--- src/rtl/pwm_duty_register_bank.sv ---
// pwm_duty_register_bank
//   Multi-channel, double-buffered duty-cycle register bank for a PWM
//   modulator. Writes land in a per-channel shadow register. The active
//   value seen by the comparator follows the shadow only at a PWM period
//   boundary, either by jumping directly or by ramping in steps of at most
//   SLEW_STEP per period.
//
// Ports
//   Clock          system clock, rising edge
//   Reset_n        asynchronous active-low reset; all duties return to STEP
//   Write_En       one-cycle write strobe
//   Write_Channel  target channel index (CH_W bits)
//   Write_Mode     0 = quantised level write, 1 = raw duty write
//   Write_Level    level index; duty = (Write_Level+1)*STEP
//   Write_Raw      raw duty value for Write_Mode=1
//   Period_End     one-cycle pulse at the PWM counter wrap
//   Slew_Enable    1 = ramp active toward shadow, 0 = jump
//   Register_Data  packed active duties, channel i at [i*DATA_W +: DATA_W]
//   Update_Pending per-channel (active != shadow), combinational
//   Write_Error    registered one-cycle pulse on an out-of-range channel
module pwm_duty_register_bank #(
  parameter int CHANNELS  = 4,
  parameter int DATA_W    = 8,
  parameter int SEL_W     = 2,
  parameter int SLEW_STEP = 16,
  localparam int CH_W     = (CHANNELS > 1) ? $clog2(CHANNELS) : 1
) (
  input  logic                         Clock,
  input  logic                         Reset_n,
  input  logic                         Write_En,
  input  logic [CH_W-1:0]              Write_Channel,
  input  logic                         Write_Mode,
  input  logic [SEL_W-1:0]             Write_Level,
  input  logic [DATA_W-1:0]            Write_Raw,
  input  logic                         Period_End,
  input  logic                         Slew_Enable,
  output logic [CHANNELS*DATA_W-1:0]   Register_Data,
  output logic [CHANNELS-1:0]          Update_Pending,
  output logic                         Write_Error
);

  localparam int LEVELS = 1 << SEL_W;
  localparam int STEP   = (1 << DATA_W) / (LEVELS + 1);
  localparam int PROD_W = DATA_W + SEL_W;

  localparam logic [DATA_W-1:0] STEP_D   = DATA_W'(STEP);
  localparam logic [PROD_W-1:0] STEP_P   = PROD_W'(STEP);
  localparam logic [DATA_W:0]   SLEW_G   = (DATA_W+1)'(SLEW_STEP);
  localparam logic [CH_W:0]     CH_LIMIT = (CH_W+1)'(CHANNELS);

  logic [DATA_W-1:0] shadow_q [CHANNELS];
  logic [DATA_W-1:0] shadow_d [CHANNELS];
  logic [DATA_W-1:0] active_q [CHANNELS];
  logic [DATA_W-1:0] active_d [CHANNELS];
  logic              write_error_q;
  logic              write_error_d;

  logic              wr_in_range;
  logic [DATA_W-1:0] wr_value;

  // One slew step from act toward tgt. The difference is formed with a
  // guard bit so it never wraps; when the remaining distance fits within
  // SLEW_STEP the target is returned exactly, so the ramp cannot overshoot.
  function automatic logic [DATA_W-1:0] slew_toward(
    input logic [DATA_W-1:0] act,
    input logic [DATA_W-1:0] tgt
  );
    logic [DATA_W:0] diff;
    if (tgt > act) begin
      diff = {1'b0, tgt} - {1'b0, act};
      if (diff > SLEW_G) return act + SLEW_G[DATA_W-1:0];
      else               return tgt;
    end else begin
      diff = {1'b0, act} - {1'b0, tgt};
      if (diff > SLEW_G) return act - SLEW_G[DATA_W-1:0];
      else               return tgt;
    end
  endfunction

  always_comb begin
    wr_in_range   = ({1'b0, Write_Channel} < CH_LIMIT);
    // Level product is formed at DATA_W+SEL_W bits; STEP is chosen so the
    // top level still fits in DATA_W, so the truncation drops only zeros.
    wr_value      = Write_Mode ? Write_Raw
                               : DATA_W'((PROD_W'(Write_Level) + PROD_W'(1)) * STEP_P);
    write_error_d = Write_En && !wr_in_range;
    for (int i = 0; i < CHANNELS; i++) begin
      shadow_d[i] = shadow_q[i];
      active_d[i] = active_q[i];
      // Active update reads the pre-write shadow, so a write coinciding
      // with Period_End only takes effect at the following boundary.
      if (Period_End && (active_q[i] != shadow_q[i])) begin
        active_d[i] = Slew_Enable ? slew_toward(active_q[i], shadow_q[i])
                                  : shadow_q[i];
      end
      if (Write_En && wr_in_range && (Write_Channel == CH_W'(i))) begin
        shadow_d[i] = wr_value;
      end
    end
  end

  always_ff @(posedge Clock or negedge Reset_n) begin
    if (!Reset_n) begin
      for (int i = 0; i < CHANNELS; i++) begin
        shadow_q[i] <= STEP_D;
        active_q[i] <= STEP_D;
      end
      write_error_q <= 1'b0;
    end else begin
      for (int i = 0; i < CHANNELS; i++) begin
        shadow_q[i] <= shadow_d[i];
        active_q[i] <= active_d[i];
      end
      write_error_q <= write_error_d;
    end
  end

  always_comb begin
    Register_Data  = '0;
    Update_Pending = '0;
    for (int i = 0; i < CHANNELS; i++) begin
      Register_Data[i*DATA_W +: DATA_W] = active_q[i];
      Update_Pending[i]                 = (active_q[i] != shadow_q[i]);
    end
  end

  assign Write_Error = write_error_q;

endmodule

--- config.mk ---
export PLATFORM = ihp-sg13g2
export DESIGN_NAME = pwm_duty_register_bank
export DESIGN_NICKNAME = d
export VERILOG_FILES = /design/src/rtl/pwm_duty_register_bank.sv
export SDC_FILE = /design/constraint.sdc
export NUM_CORES = 1
export LEC_CHECK = 0
export BUFFER_PORTS_ARGS = -buffer_cell sg13g2_buf_1
export CORE_MARGIN = 20
export CORE_UTILIZATION = 35
export DETAILED_ROUTE_END_ITERATION = 6
export MAX_ROUTING_LAYER = Metal4
export PLACE_DENSITY = 0.63
export SLEW_MARGIN = 15
export SYNTH_ARGS = -nofsm -noshare
export SYNTH_HDL_FRONTEND = slang
export SYNTH_SLANG_ARGS = --single-unit
--- constraint.sdc ---
create_clock -name Clock -period 3.73 [get_ports Clock]
set_clock_uncertainty 0.2 [all_clocks]
set_input_delay 0.746 -clock Clock [delete_from_list [all_inputs] [get_ports Clock]]
set_output_delay 0.746 -clock Clock [all_outputs]
set_load 0.005 [all_outputs]
--- ihp-sg13g2_excerpts/config.mk ---
# From ihp-sg13g2/config.mk (excerpt)
# The design's config.mk overrides what is set with ?=.
export DONT_USE_CELLS += \
sg13g2_lgcp_1 \
sg13g2_sighold \
sg13g2_slgcp_1 \
sg13g2_dfrbp_2
export MIN_ROUTING_LAYER    ?= Metal2
export MAX_ROUTING_LAYER    ?= Metal5
--- ihp-sg13g2_excerpts/tech.lef ---
# From ihp-sg13g2/lef/sg13g2_tech.lef (excerpt)
LAYER Metal1
  TYPE ROUTING ;
  DIRECTION HORIZONTAL ;
  PITCH 0.42 ;
  WIDTH 0.16 ;
END Metal1
LAYER Metal2
  TYPE ROUTING ;
  DIRECTION VERTICAL ;
  PITCH 0.48 ;
  WIDTH 0.20 ;
END Metal2
LAYER Metal3
  TYPE ROUTING ;
  DIRECTION HORIZONTAL ;
  PITCH 0.42 ;
  WIDTH 0.20 ;
END Metal3
LAYER Metal4
  TYPE ROUTING ;
  DIRECTION VERTICAL ;
  PITCH 0.48 ;
  WIDTH 0.20 ;
END Metal4
LAYER Metal5
  TYPE ROUTING ;
  DIRECTION HORIZONTAL ;
  PITCH 0.42 ;
  WIDTH 0.20 ;
END Metal5
# From ihp-sg13g2/lef/sg13g2_stdcell.lef (excerpt)
SITE CoreSite
  CLASS CORE ;
  SIZE 0.48 BY 3.78 ;
END CoreSite
--- ihp-sg13g2_excerpts/setRC.tcl ---
# From ihp-sg13g2/setRC.tcl (excerpt)
# Resistance in kohm and capacitance in pF, per um of wire. Final timing uses extracted values instead.
set_layer_rc -layer Metal2 -resistance 2.53519E-03 -capacitance 1.69121E-04
set_layer_rc -layer Metal3 -resistance 1.54329E-03 -capacitance 1.82832E-04
set_layer_rc -layer Metal4 -resistance 6.31424E-04 -capacitance 1.66454E-04
set_layer_rc -layer Metal5 -resistance 6.84051E-04 -capacitance 8.57431E-05
set_wire_rc -signal -resistance 2.07259E-03 -capacitance 1.73072E-04
set_wire_rc -clock -resistance 2.48603E-03 -capacitance 1.44812E-04
--- ihp-sg13g2_excerpts/cells.lib ---
/* Excerpt of the cell library that the flow read, with its values unchanged. It holds, for a
   selection of cell families, the type with the most total area after synthesis. Some cells of the
   worst setup path after layout are included. Delay tables are given for some arcs of that path,
   cut to the rows and columns near its slews and loads. The other tables are samples, cut to their
   first index points. Other cells, attributes and tables are omitted. */
/* ihp-sg13g2/lib/sg13g2_stdcell_typ_1p20V_25C.lib */
library (sg13g2_stdcell_typ_1p20V_25C) {
  delay_model : table_lookup;
  capacitive_load_unit (1,pf);
  leakage_power_unit : "1pW";
  time_unit : "1ns";
  voltage_unit : "1V";
  nom_temperature : 25;
  nom_voltage : 1.2;
  operating_conditions (sg13g2_stdcell_typ_1p20V_25C) {
    process : 1;
    temperature : 25;
    voltage : 1.2;
  }
  power_lut_template (POWER_7x7ds1) {
    variable_1 : input_transition_time;
    variable_2 : total_output_net_capacitance;
  }
  lu_table_template (TIMING_DELAY_7x7ds1) {
    variable_1 : input_net_transition;
    variable_2 : total_output_net_capacitance;
  }
  power_lut_template (passive_POWER_7x1ds1) {
    variable_1 : input_transition_time;
  }
  cell (sg13g2_and2_1) {
    area : 9.072;
    pin (X) {
      direction : "output";
      function : "(A*B)";
      timing () {
        related_pin : "B";
        timing_sense : positive_unate;
        timing_type : combinational;
        cell_rise (TIMING_DELAY_7x7ds1) {
          index_1 ("0.0966, 0.174");
          index_2 ("0.001, 0.0234, 0.039");
          values ( \
            "0.101782, 0.171414, 0.21506", \
            "0.12286, 0.19369, 0.237393" \
          );
        }
      }
    }
    pin (A) {
      direction : "input";
      capacitance : 0.00254256;
    }
    pin (B) {
      direction : "input";
      capacitance : 0.00253612;
    }
  }
  cell (sg13g2_buf_1) {
    area : 7.2576;
    pin (X) {
      direction : "output";
      function : "A";
      timing () {
        related_pin : "A";
        timing_sense : positive_unate;
        timing_type : combinational;
        cell_fall (TIMING_DELAY_7x7ds1) {
          index_1 ("0.0186, 0.0966, 0.174, 0.3294");
          index_2 ("0.001, 0.0234, 0.039, 0.0648");
          values ( \
            "0.0526983, 0.107891, 0.142774, 0.200168", \
            "0.0854813, 0.142136, 0.177085, 0.234525", \
            "0.105421, 0.163464, 0.198522, 0.256115", \
            "0.132725, 0.194589, 0.229552, 0.287209" \
          );
        }
      }
    }
    pin (A) {
      direction : "input";
      capacitance : 0.00226339;
    }
  }
  cell (sg13g2_dfrbpq_1) {
    area : 48.9888;
    cell_leakage_power : 510.516;
    pin (Q) {
      direction : "output";
      function : "IQ";
      timing () {
        related_pin : "CLK";
        timing_sense : non_unate;
        timing_type : rising_edge;
        cell_fall (TIMING_DELAY_7x7ds1) {
          index_1 ("0.0186, 0.0966");
          index_2 ("0.001, 0.0234");
          values ( \
            "0.154285, 0.209118", \
            "0.191894, 0.246853" \
          );
        }
      }
    }
    pin (CLK) {
      direction : "input";
      capacitance : 0.00276968;
      internal_power () {
        rise_power (passive_POWER_7x1ds1) {
          index_1 ("0.0186, 0.0966, 0.174");
          values ( \
            "0.0110468, 0.0106605, 0.0106869" \
          );
        }
      }
    }
    pin (D) {
      direction : "input";
      capacitance : 0.00141962;
    }
    pin (RESET_B) {
      direction : "input";
      capacitance : 0.00508666;
    }
    ff (IQ,IQN) {
      clear : "RESET_B'";
      clocked_on : "CLK";
      next_state : "D";
    }
  }
  cell (sg13g2_inv_1) {
    area : 5.4432;
    pin (Y) {
      direction : "output";
      function : "!(A)";
      timing () {
        related_pin : "A";
        timing_sense : negative_unate;
        timing_type : combinational;
        cell_rise (TIMING_DELAY_7x7ds1) {
          index_1 ("0.0966, 0.174");
          index_2 ("0.001, 0.0234");
          values ( \
            "0.0398334, 0.127379", \
            "0.0494593, 0.16103" \
          );
        }
      }
    }
    pin (A) {
      direction : "input";
      capacitance : 0.00286745;
    }
  }
  cell (sg13g2_nand2_1) {
    area : 7.2576;
    cell_leakage_power : 81.2456;
    pin (Y) {
      direction : "output";
      function : "!(A*B)";
    }
    pin (A) {
      direction : "input";
      capacitance : 0.00288593;
    }
    pin (B) {
      direction : "input";
      capacitance : 0.00297812;
    }
  }
  cell (sg13g2_nand3_1) {
    area : 9.072;
    pin (Y) {
      direction : "output";
      function : "!(A*B*C)";
      timing () {
        related_pin : "C";
        timing_sense : negative_unate;
        timing_type : combinational;
        cell_fall (TIMING_DELAY_7x7ds1) {
          index_1 ("0.0186, 0.0966");
          index_2 ("0.001, 0.0234");
          values ( \
            "0.0571511, 0.192513", \
            "0.0828929, 0.223763" \
          );
        }
      }
    }
    pin (A) {
      direction : "input";
      capacitance : 0.00287977;
    }
    pin (B) {
      direction : "input";
      capacitance : 0.00300949;
    }
    pin (C) {
      direction : "input";
      capacitance : 0.00297917;
    }
  }
  cell (sg13g2_nor3_1) {
    area : 9.072;
    pin (Y) {
      direction : "output";
      function : "!(A+B+C)";
      timing () {
        related_pin : "A";
        timing_sense : negative_unate;
        timing_type : combinational;
        cell_rise (TIMING_DELAY_7x7ds1) {
          index_1 ("0.0186, 0.0966, 0.174");
          index_2 ("0.001, 0.0234, 0.039");
          values ( \
            "0.0767666, 0.275602, 0.412142", \
            "0.10234, 0.302984, 0.439952", \
            "0.117871, 0.324683, 0.461865" \
          );
        }
      }
    }
    pin (A) {
      direction : "input";
      capacitance : 0.00301098;
    }
    pin (B) {
      direction : "input";
      capacitance : 0.00302226;
    }
    pin (C) {
      direction : "input";
      capacitance : 0.00289876;
    }
  }
  cell (sg13g2_o21ai_1) {
    area : 9.072;
    cell_leakage_power : 126.64;
    pin (Y) {
      direction : "output";
      function : "!((A1+A2)*B1)";
      internal_power () {
        related_pin : "B1";
        rise_power (POWER_7x7ds1) {
          index_1 ("0.0186, 0.0966, 0.174");
          index_2 ("0.001, 0.0234, 0.039");
          values ( \
            "0.00172614, 0.00224959, 0.00224182", \
            "0.00156982, 0.00200902, 0.00204874", \
            "0.00172095, 0.00186158, 0.00200056" \
          );
        }
      }
    }
    pin (A1) {
      direction : "input";
      capacitance : 0.00337155;
    }
    pin (A2) {
      direction : "input";
      capacitance : 0.0033406;
    }
    pin (B1) {
      direction : "input";
      capacitance : 0.00320963;
    }
  }
  cell (sg13g2_or2_1) {
    area : 9.072;
    pin (X) {
      direction : "output";
      function : "(A+B)";
      timing () {
        related_pin : "A";
        timing_sense : positive_unate;
        timing_type : combinational;
        cell_fall (TIMING_DELAY_7x7ds1) {
          index_1 ("0.0186, 0.0966, 0.174");
          index_2 ("0.001, 0.0234");
          values ( \
            "0.0927283, 0.157376", \
            "0.122088, 0.187558", \
            "0.142595, 0.209748" \
          );
        }
      }
    }
    pin (A) {
      direction : "input";
      capacitance : 0.00246875;
    }
    pin (B) {
      direction : "input";
      capacitance : 0.00229712;
    }
  }
}
# == Word-level counts from Yosys, hierarchy flattened ==
# Cells that the tools add are included.
# word_totals
register_bits,64
in_bits,18
out_inout_bits,37
word_cells,71
# op_classes
addsub,17
mul,1
magnitude_cmp,12
n_eq_ne,7
muxes,17
reduce_logical,9
# op_table
cell,n
2-to-1 mux 8 bit,17
"> comparator 9 x 5 -> 1 bit, second input constant",8
subtractor 8 x 8 -> 9 bit,8
"adder 8 x 5 -> 8 bit, second input constant",4
> comparator 8 bit,4
!= test 8 bit,4
"subtractor 8 x 5 -> 8 bit, second input constant",4
logical AND 1 bit,8
"multiplier 3 x 6 -> 8 bit, second input constant",1
"== test 2 bit, second input constant",2
"adder 2 x 1 -> 3 bit, second input constant",1
"== test 2 x 1 -> 1 bit, second input constant",1
zero test 2 bit,1

# == Depth between registers and ports, before layout ==
# logic_depth
ltp_word,5
depth_mapped,14
depth_no_buf,11

# == Worst setup path before layout ==
# OpenSTA, ideal clock, no wires.
# synth_timing
path_type,register to register
from,reg shadow_q[1] (netlist name)
to,"reg active_q, in the netlist Register_Data[27]"
setup_time_ns,0.122
t_arrival_ns,1.783
required_time_ns,3.408
slack_ns,1.625
stages_incl_launch_ff,12
n_path_buf,0
period_less_slack_ns,2.105
cell_sequence,dfrbpq_1 nand2b_2 a221oi_1 a21oi_1 o21ai_1 xnor2_1 and3_1 or3_1 nand2_2 o21ai_1 nor2b_2 mux2_1
# synth_between
elab_chain_len,5
elab_cells_between_ends,11
classes_between,add/sub: 2; order compare: 3; eq/ne: 1; mux: 4; reduce/logical: 1
# synth_rtl
item,line_no,source
start: declaration,51,logic [DATA_W-1:0] shadow_q [CHANNELS];
start signal: indexed assignment,111,shadow_q[i] <= shadow_d[i];
subtractor 8 x 8 -> 9 bit (on tied branches),"74, 70",
> comparator 9 x 5 -> 1 bit (on tied branches),"75, 71",
2-to-1 mux 8 bit (on tied branches),"75, 71",
2-to-1 mux 8 bit,69,if (tgt > act) begin
2-to-1 mux 8 bit,93,"active_d[i] = Slew_Enable ? slew_toward(active_q[i], shadow_q[i])"
end signal: indexed assignment,112,active_q[i] <= active_d[i];
end: declaration,53,logic [DATA_W-1:0] active_q [CHANNELS];
# Several ways; a longest one is shown, not always the timed one.
# A chain may end at the register's enable or synchronous reset.

# == Worst setup path in the final report ==
# layout_timing
from,"reg active_q, in the netlist Register_Data[22]"
to,out Update_Pending[2]
# layout_between
elab_chain_len,1
# layout_rtl
item,line_no,source
!= test 8 bit,123,Update_Pending[i] = (active_q[i] != shadow_q[i]);
end: declaration,38,"output logic [CHANNELS-1:0] Update_Pending,"
# Every way passes these cells.

# == Use of the excerpt's cells after synthesis ==
# synth_cell_usage
cell,n,total_area_um2
dfrbpq_1,64,3135.3
o21ai_1,90,816.5
nand2_1,85,616.9
inv_1,55,299.4
nand3_1,28,254.0
buf_1,33,239.5
nor3_1,14,127.0
and2_1,13,117.9
or2_1,11,99.8
other types (28),332,3644.7
all cells,725,9351.0

# == Slew, load and delay along the final worst setup path ==
# With extracted wires. A load is pins plus wire; the timer also models wire resistance, so a delay can differ from the table's value at that load.
# layout_path_start
path_type,register to output
launch_clock_arrival_ns,0.2918
# layout_path_arcs
cell,pins,edge_in_out,input_wire_delay_ns,input_slew_ns,load_pF,arc_delay_ns,t_out_ns
dfrbpq_1,CLK -> Q,rise -> fall,0.0000,0.0254,0.0079,0.1745,0.4662
buf_1,A -> X,fall -> fall,0.0000,0.0332,0.0393,0.1497,0.6160
inv_1,A -> Y,fall -> rise,0.0004,0.1265,0.0225,0.1365,0.7528
nor2_1,A -> Y,rise -> fall,0.0001,0.1190,0.0118,0.0932,0.8461
or2_1,A -> X,fall -> fall,0.0000,0.0636,0.0129,0.1442,0.9904
nor3_1,A -> Y,fall -> rise,0.0002,0.0565,0.0072,0.1441,1.1346
and2_1,B -> X,rise -> rise,0.0001,0.1341,0.0078,0.1334,1.2680
nand3_1,C -> Y,rise -> fall,0.0001,0.0469,0.0224,0.1976,1.4657
buf_1,A -> X,fall -> fall,0.0002,0.2212,0.0150,0.1504,1.6164
# layout_capture
t_arrival_ns,1.6167
required_time_ns,2.7840
slack_ns,1.1673

==> results.yml <==
status:
  outcome: "finished, violations left"
  violations: "fanout limit"
global_routing:
  busiest_layer: "Metal2"
  antenna_found_initial: 0
  grt-ovfl-total: 0
  grt_use_metal2: 0.153
  globalRouteTotalUtil: 0.0875
  use_metal3: 0.104
  use_metal4: 0
  grt_pass1_wl_microns: 31300
  grt_pass1_vias: 5062
  grt_max_degree: 17
yosys:
  synth-main-ff-cell: "dfrbpq_1"
  synthTopCellsByArea: "dfrbpq_1, o21ai_1, nand2_1"
  syn-cell-area_sq_um: 9350
  netlist_instances: 725
  synth_top_cell_by_area: "dfrbpq_1"
  synth_common_cells: "o21ai_1, nand2_1, nor2_1, dfrbpq_1, inv_1"
  synth_nets: 743
  ys_seq_area_frac: 0.335
  synth_most_common_cell: "o21ai_1"
  syn_area_per_cell_sq_um: 12.9
  ys_ff_latch: 64
  yosysWarningCount: 1
  netlist.area_leader.share: 0.335
  synth_cell_types: 37
setup_path:
  startpoint_type: "flop"
  crit_type: "reg2out"
  worstSetupEndpoint: "Update_Pending[2]"
  worstPathBufferInverterCount: 3
  cp_max_fo: 8
  worstRegToRegCells: 11
  worstPathArrival_ns: 1.62
  regToRegStartpoint: "shadow_q[9]$_DFFE_PN1P_"
  startpoint: "Register_Data[22]$_DFFE_PN0P_"
  path_common_cell: "buf_1"
  cp-end-kind: "output pin"
  slowest_delay_ns: 0.20
  cp_num_cells: 8
  path_cells: "buf_1, inv_1, nor2_1, or2_1, nor3_1, and2_1, nand3_1, buf_1"
  reg2reg_slack_ns: 1.19
  cp_top_family: "simple AND/OR/NAND/NOR gates"
  regToRegEndpoint: "Register_Data[16]$_DFFE_PN1P_"
  worst_path_max_delay_cell: "nand3_1"
  crit_required_ns: 2.78
clocking:
  cts_max_path_buffers: 2
  numCtsBuffers: 17
  cts_root_buf: "buf_8"
  cts_setup_buffers: 0
  hold_buffers: 0
  cts.clk_slew.worst_paths_ns: 0.03
  cts_sinks: 64
  cts_resized: 0
  cts_tree: "built"
  clk_latency_ns: 0.30
  htree_levels: 4
finish:
  regArea_sq_um: 3140
  final_util: 0.398
  multi_input_area_sq_um: 5520
  fin_cells: 780
  n_antenna_cell: 0
  fill_cells: 1654
  fin_nets: 800
  drive_gt1_frac: 0.0372
  area_delta_synth_final_pct: 10.4
sta:
  hold_violations: 0
  final_max_slew_viol_count: 0
  worstMarginPinSlew_ns: 0.431
  grt_setup_unrepaired: "no"
  fin_crit_sh: 0.687
  drv_fanout: 1
  slew_headroom: 0.828
  whs_ns: 0.111
  fmax_ghz: 0.390
  setup_violations: 0
  fin_setup_tns_ns: 0
  min_period_ns: 2.56
power_and_ir_drop:
  pwr-share-seq: 0.354
  p_int_w: 0.00262
  power.switching_w: 0.00143
  pwr_density_cell_nw_per_um2: 392
  p_sw_frac: 0.353
  p_leak_nw: 1030
  power_frac_clock: 0.217
  combPwrFrac: 0.428
  irDropWorstVdd_mv: 6.14
detailed_routing:
  ant_nets: 0
  firstDrtPassIters: 4
  viasPerCell: 6.54
  routed_wl_microns: 19500
  dr_total_vias: 5098
  wl_metal4_microns: 429
  wl_per_cell_microns: 24.9
  first_iter_violations: 205
  metal3_wirelength_microns: 8970
  route.detailed.drc: 0
  metal2_length_microns: 10100
floorplan:
  die_area_sq_um: 41400
  die_height_microns: 203
  fp-row-count: 42
  initial_utilization: 0.361
  taps: 0
  core-area_sq_um: 25900
  die-width_microns: 203
  num_io_pins: 55
place:
  io_buffers: 53
  dp.cells: 763
  place_congestion: 0.611
  dp_hpwl_microns: 15200
hold_path:
  worstHoldStart: "shadow_q[6]$_DFFE_PN0P_"
  hold_class: "reg2reg"
job:
  max_cap_viol_count: 0
==> state kept, by name, indices dropped and copies added (netlist names) <==
signal         cells
Register_Data     32
shadow_q          32
==> final cells by class <==
| class | instances | area share |
|---|---|---|
| multi-input combinational | 559 | 0.535 |
| sequential | 64 | 0.304 |
| clock buffer | 17 | 0.0726 |
| timing repair buffer | 84 | 0.0592 |
| inverter | 55 | 0.0290 |
| tie | 1 | 0.000703 |
==> tightest hold or removal path: cells and delay by family, from the launching register on <==
| family | cells | cell delay (ns) |
|---|---|---|
| DFF | 1 | 0.19 |
| and+or+nand+nor | 1 | 0.04 |
| AOI/OAI and AO/OA | 1 | 0.04 |
==> cell usage in the layout, fill, tap and decap left out, drive strengths merged, types with 6 or more instances in the layout <==
cell,n
nand2,88
a221oi,31
dfrbpq,64
or2,11
and2,13
buf,101
a21o,15
o21ai,90
a22oi,11
nor2,68
a21oi,43
xnor2,14
and3,6
mux2,22
inv,55
nor3,14
nand3,28
nor2b,32
nand3b,9
nand4,8
xor2,6
nand2b,34
==> metrics by stage <==
step / power, W / worst slack, ns / cell area, sq um
global route: 0.00433 / 0.933 / 10300
global placement: 0.00316 / 1.30 / 9570
floorplan: 0.00276 / 1.62 / 9350
finish: 0.00405 / 1.17 / 10300
CTS: 0.00406 / 1.15 / 10300
detailed placement: 0.00316 / 1.24 / 9570
==> power groups by stage <==
stage | clock [W] | combinational, W | sequential (W)
global placement | 0 | 0.00172 | 0.00144
detailed placement | 0 | 0.00172 | 0.00144
CTS | 0.000889 | 0.00173 | 0.00144
global route | 0.000915 | 0.00195 | 0.00147
finish | 0.000880 | 0.00173 | 0.00143
floorplan | 0 | 0.00143 | 0.00133
==> metal layers <==
| layer | part of all wire | vias up |
|---|---|---|
| Metal1 | - | 2648 |
| Metal2 | 0.52 | 2349 |
| Metal3 | 0.46 | 101 |
| Metal4 | 0.022 | 0 |
| Metal5 | 0 | - |
==> worst min-delay path by stage <==
| stage | endpoint | slack, ns | cells after the start |
|---|---|---|---|
| finish | shadow_q[6]$_DFFE_PN0P_ | 0.11 | 2 |
| global route | shadow_q[8]$_DFFE_PN1P_ | 0.13 | 2 |
| CTS | shadow_q[22]$_DFFE_PN0P_ | 0.11 | 2 |
| detailed placement | shadow_q[22]$_DFFE_PN0P_ | 0.10 | 2 |
| global placement | Register_Data[22]$_DFFE_PN0P_ | 0.09 | 2 |
| floorplan | shadow_q[6]$_DFFE_PN0P_ | 0.07 | 2 |
==> cells by family (layout without fill, tap and decap cells) <==
kind of cell	after synthesis	after routing	share of synthesized area
AOI/OAI and AO/OA	190	190	0.211
xor gates and xnor gates	20	20	0.0310
buffers and inverters	101	156	0.0739
DFF	64	64	0.335
muxes	22	22	0.0429
other	1	1	0.000776
and+or+nand+nor	327	327	0.305
No activity file was read; power rests on OpenSTA's default activity.
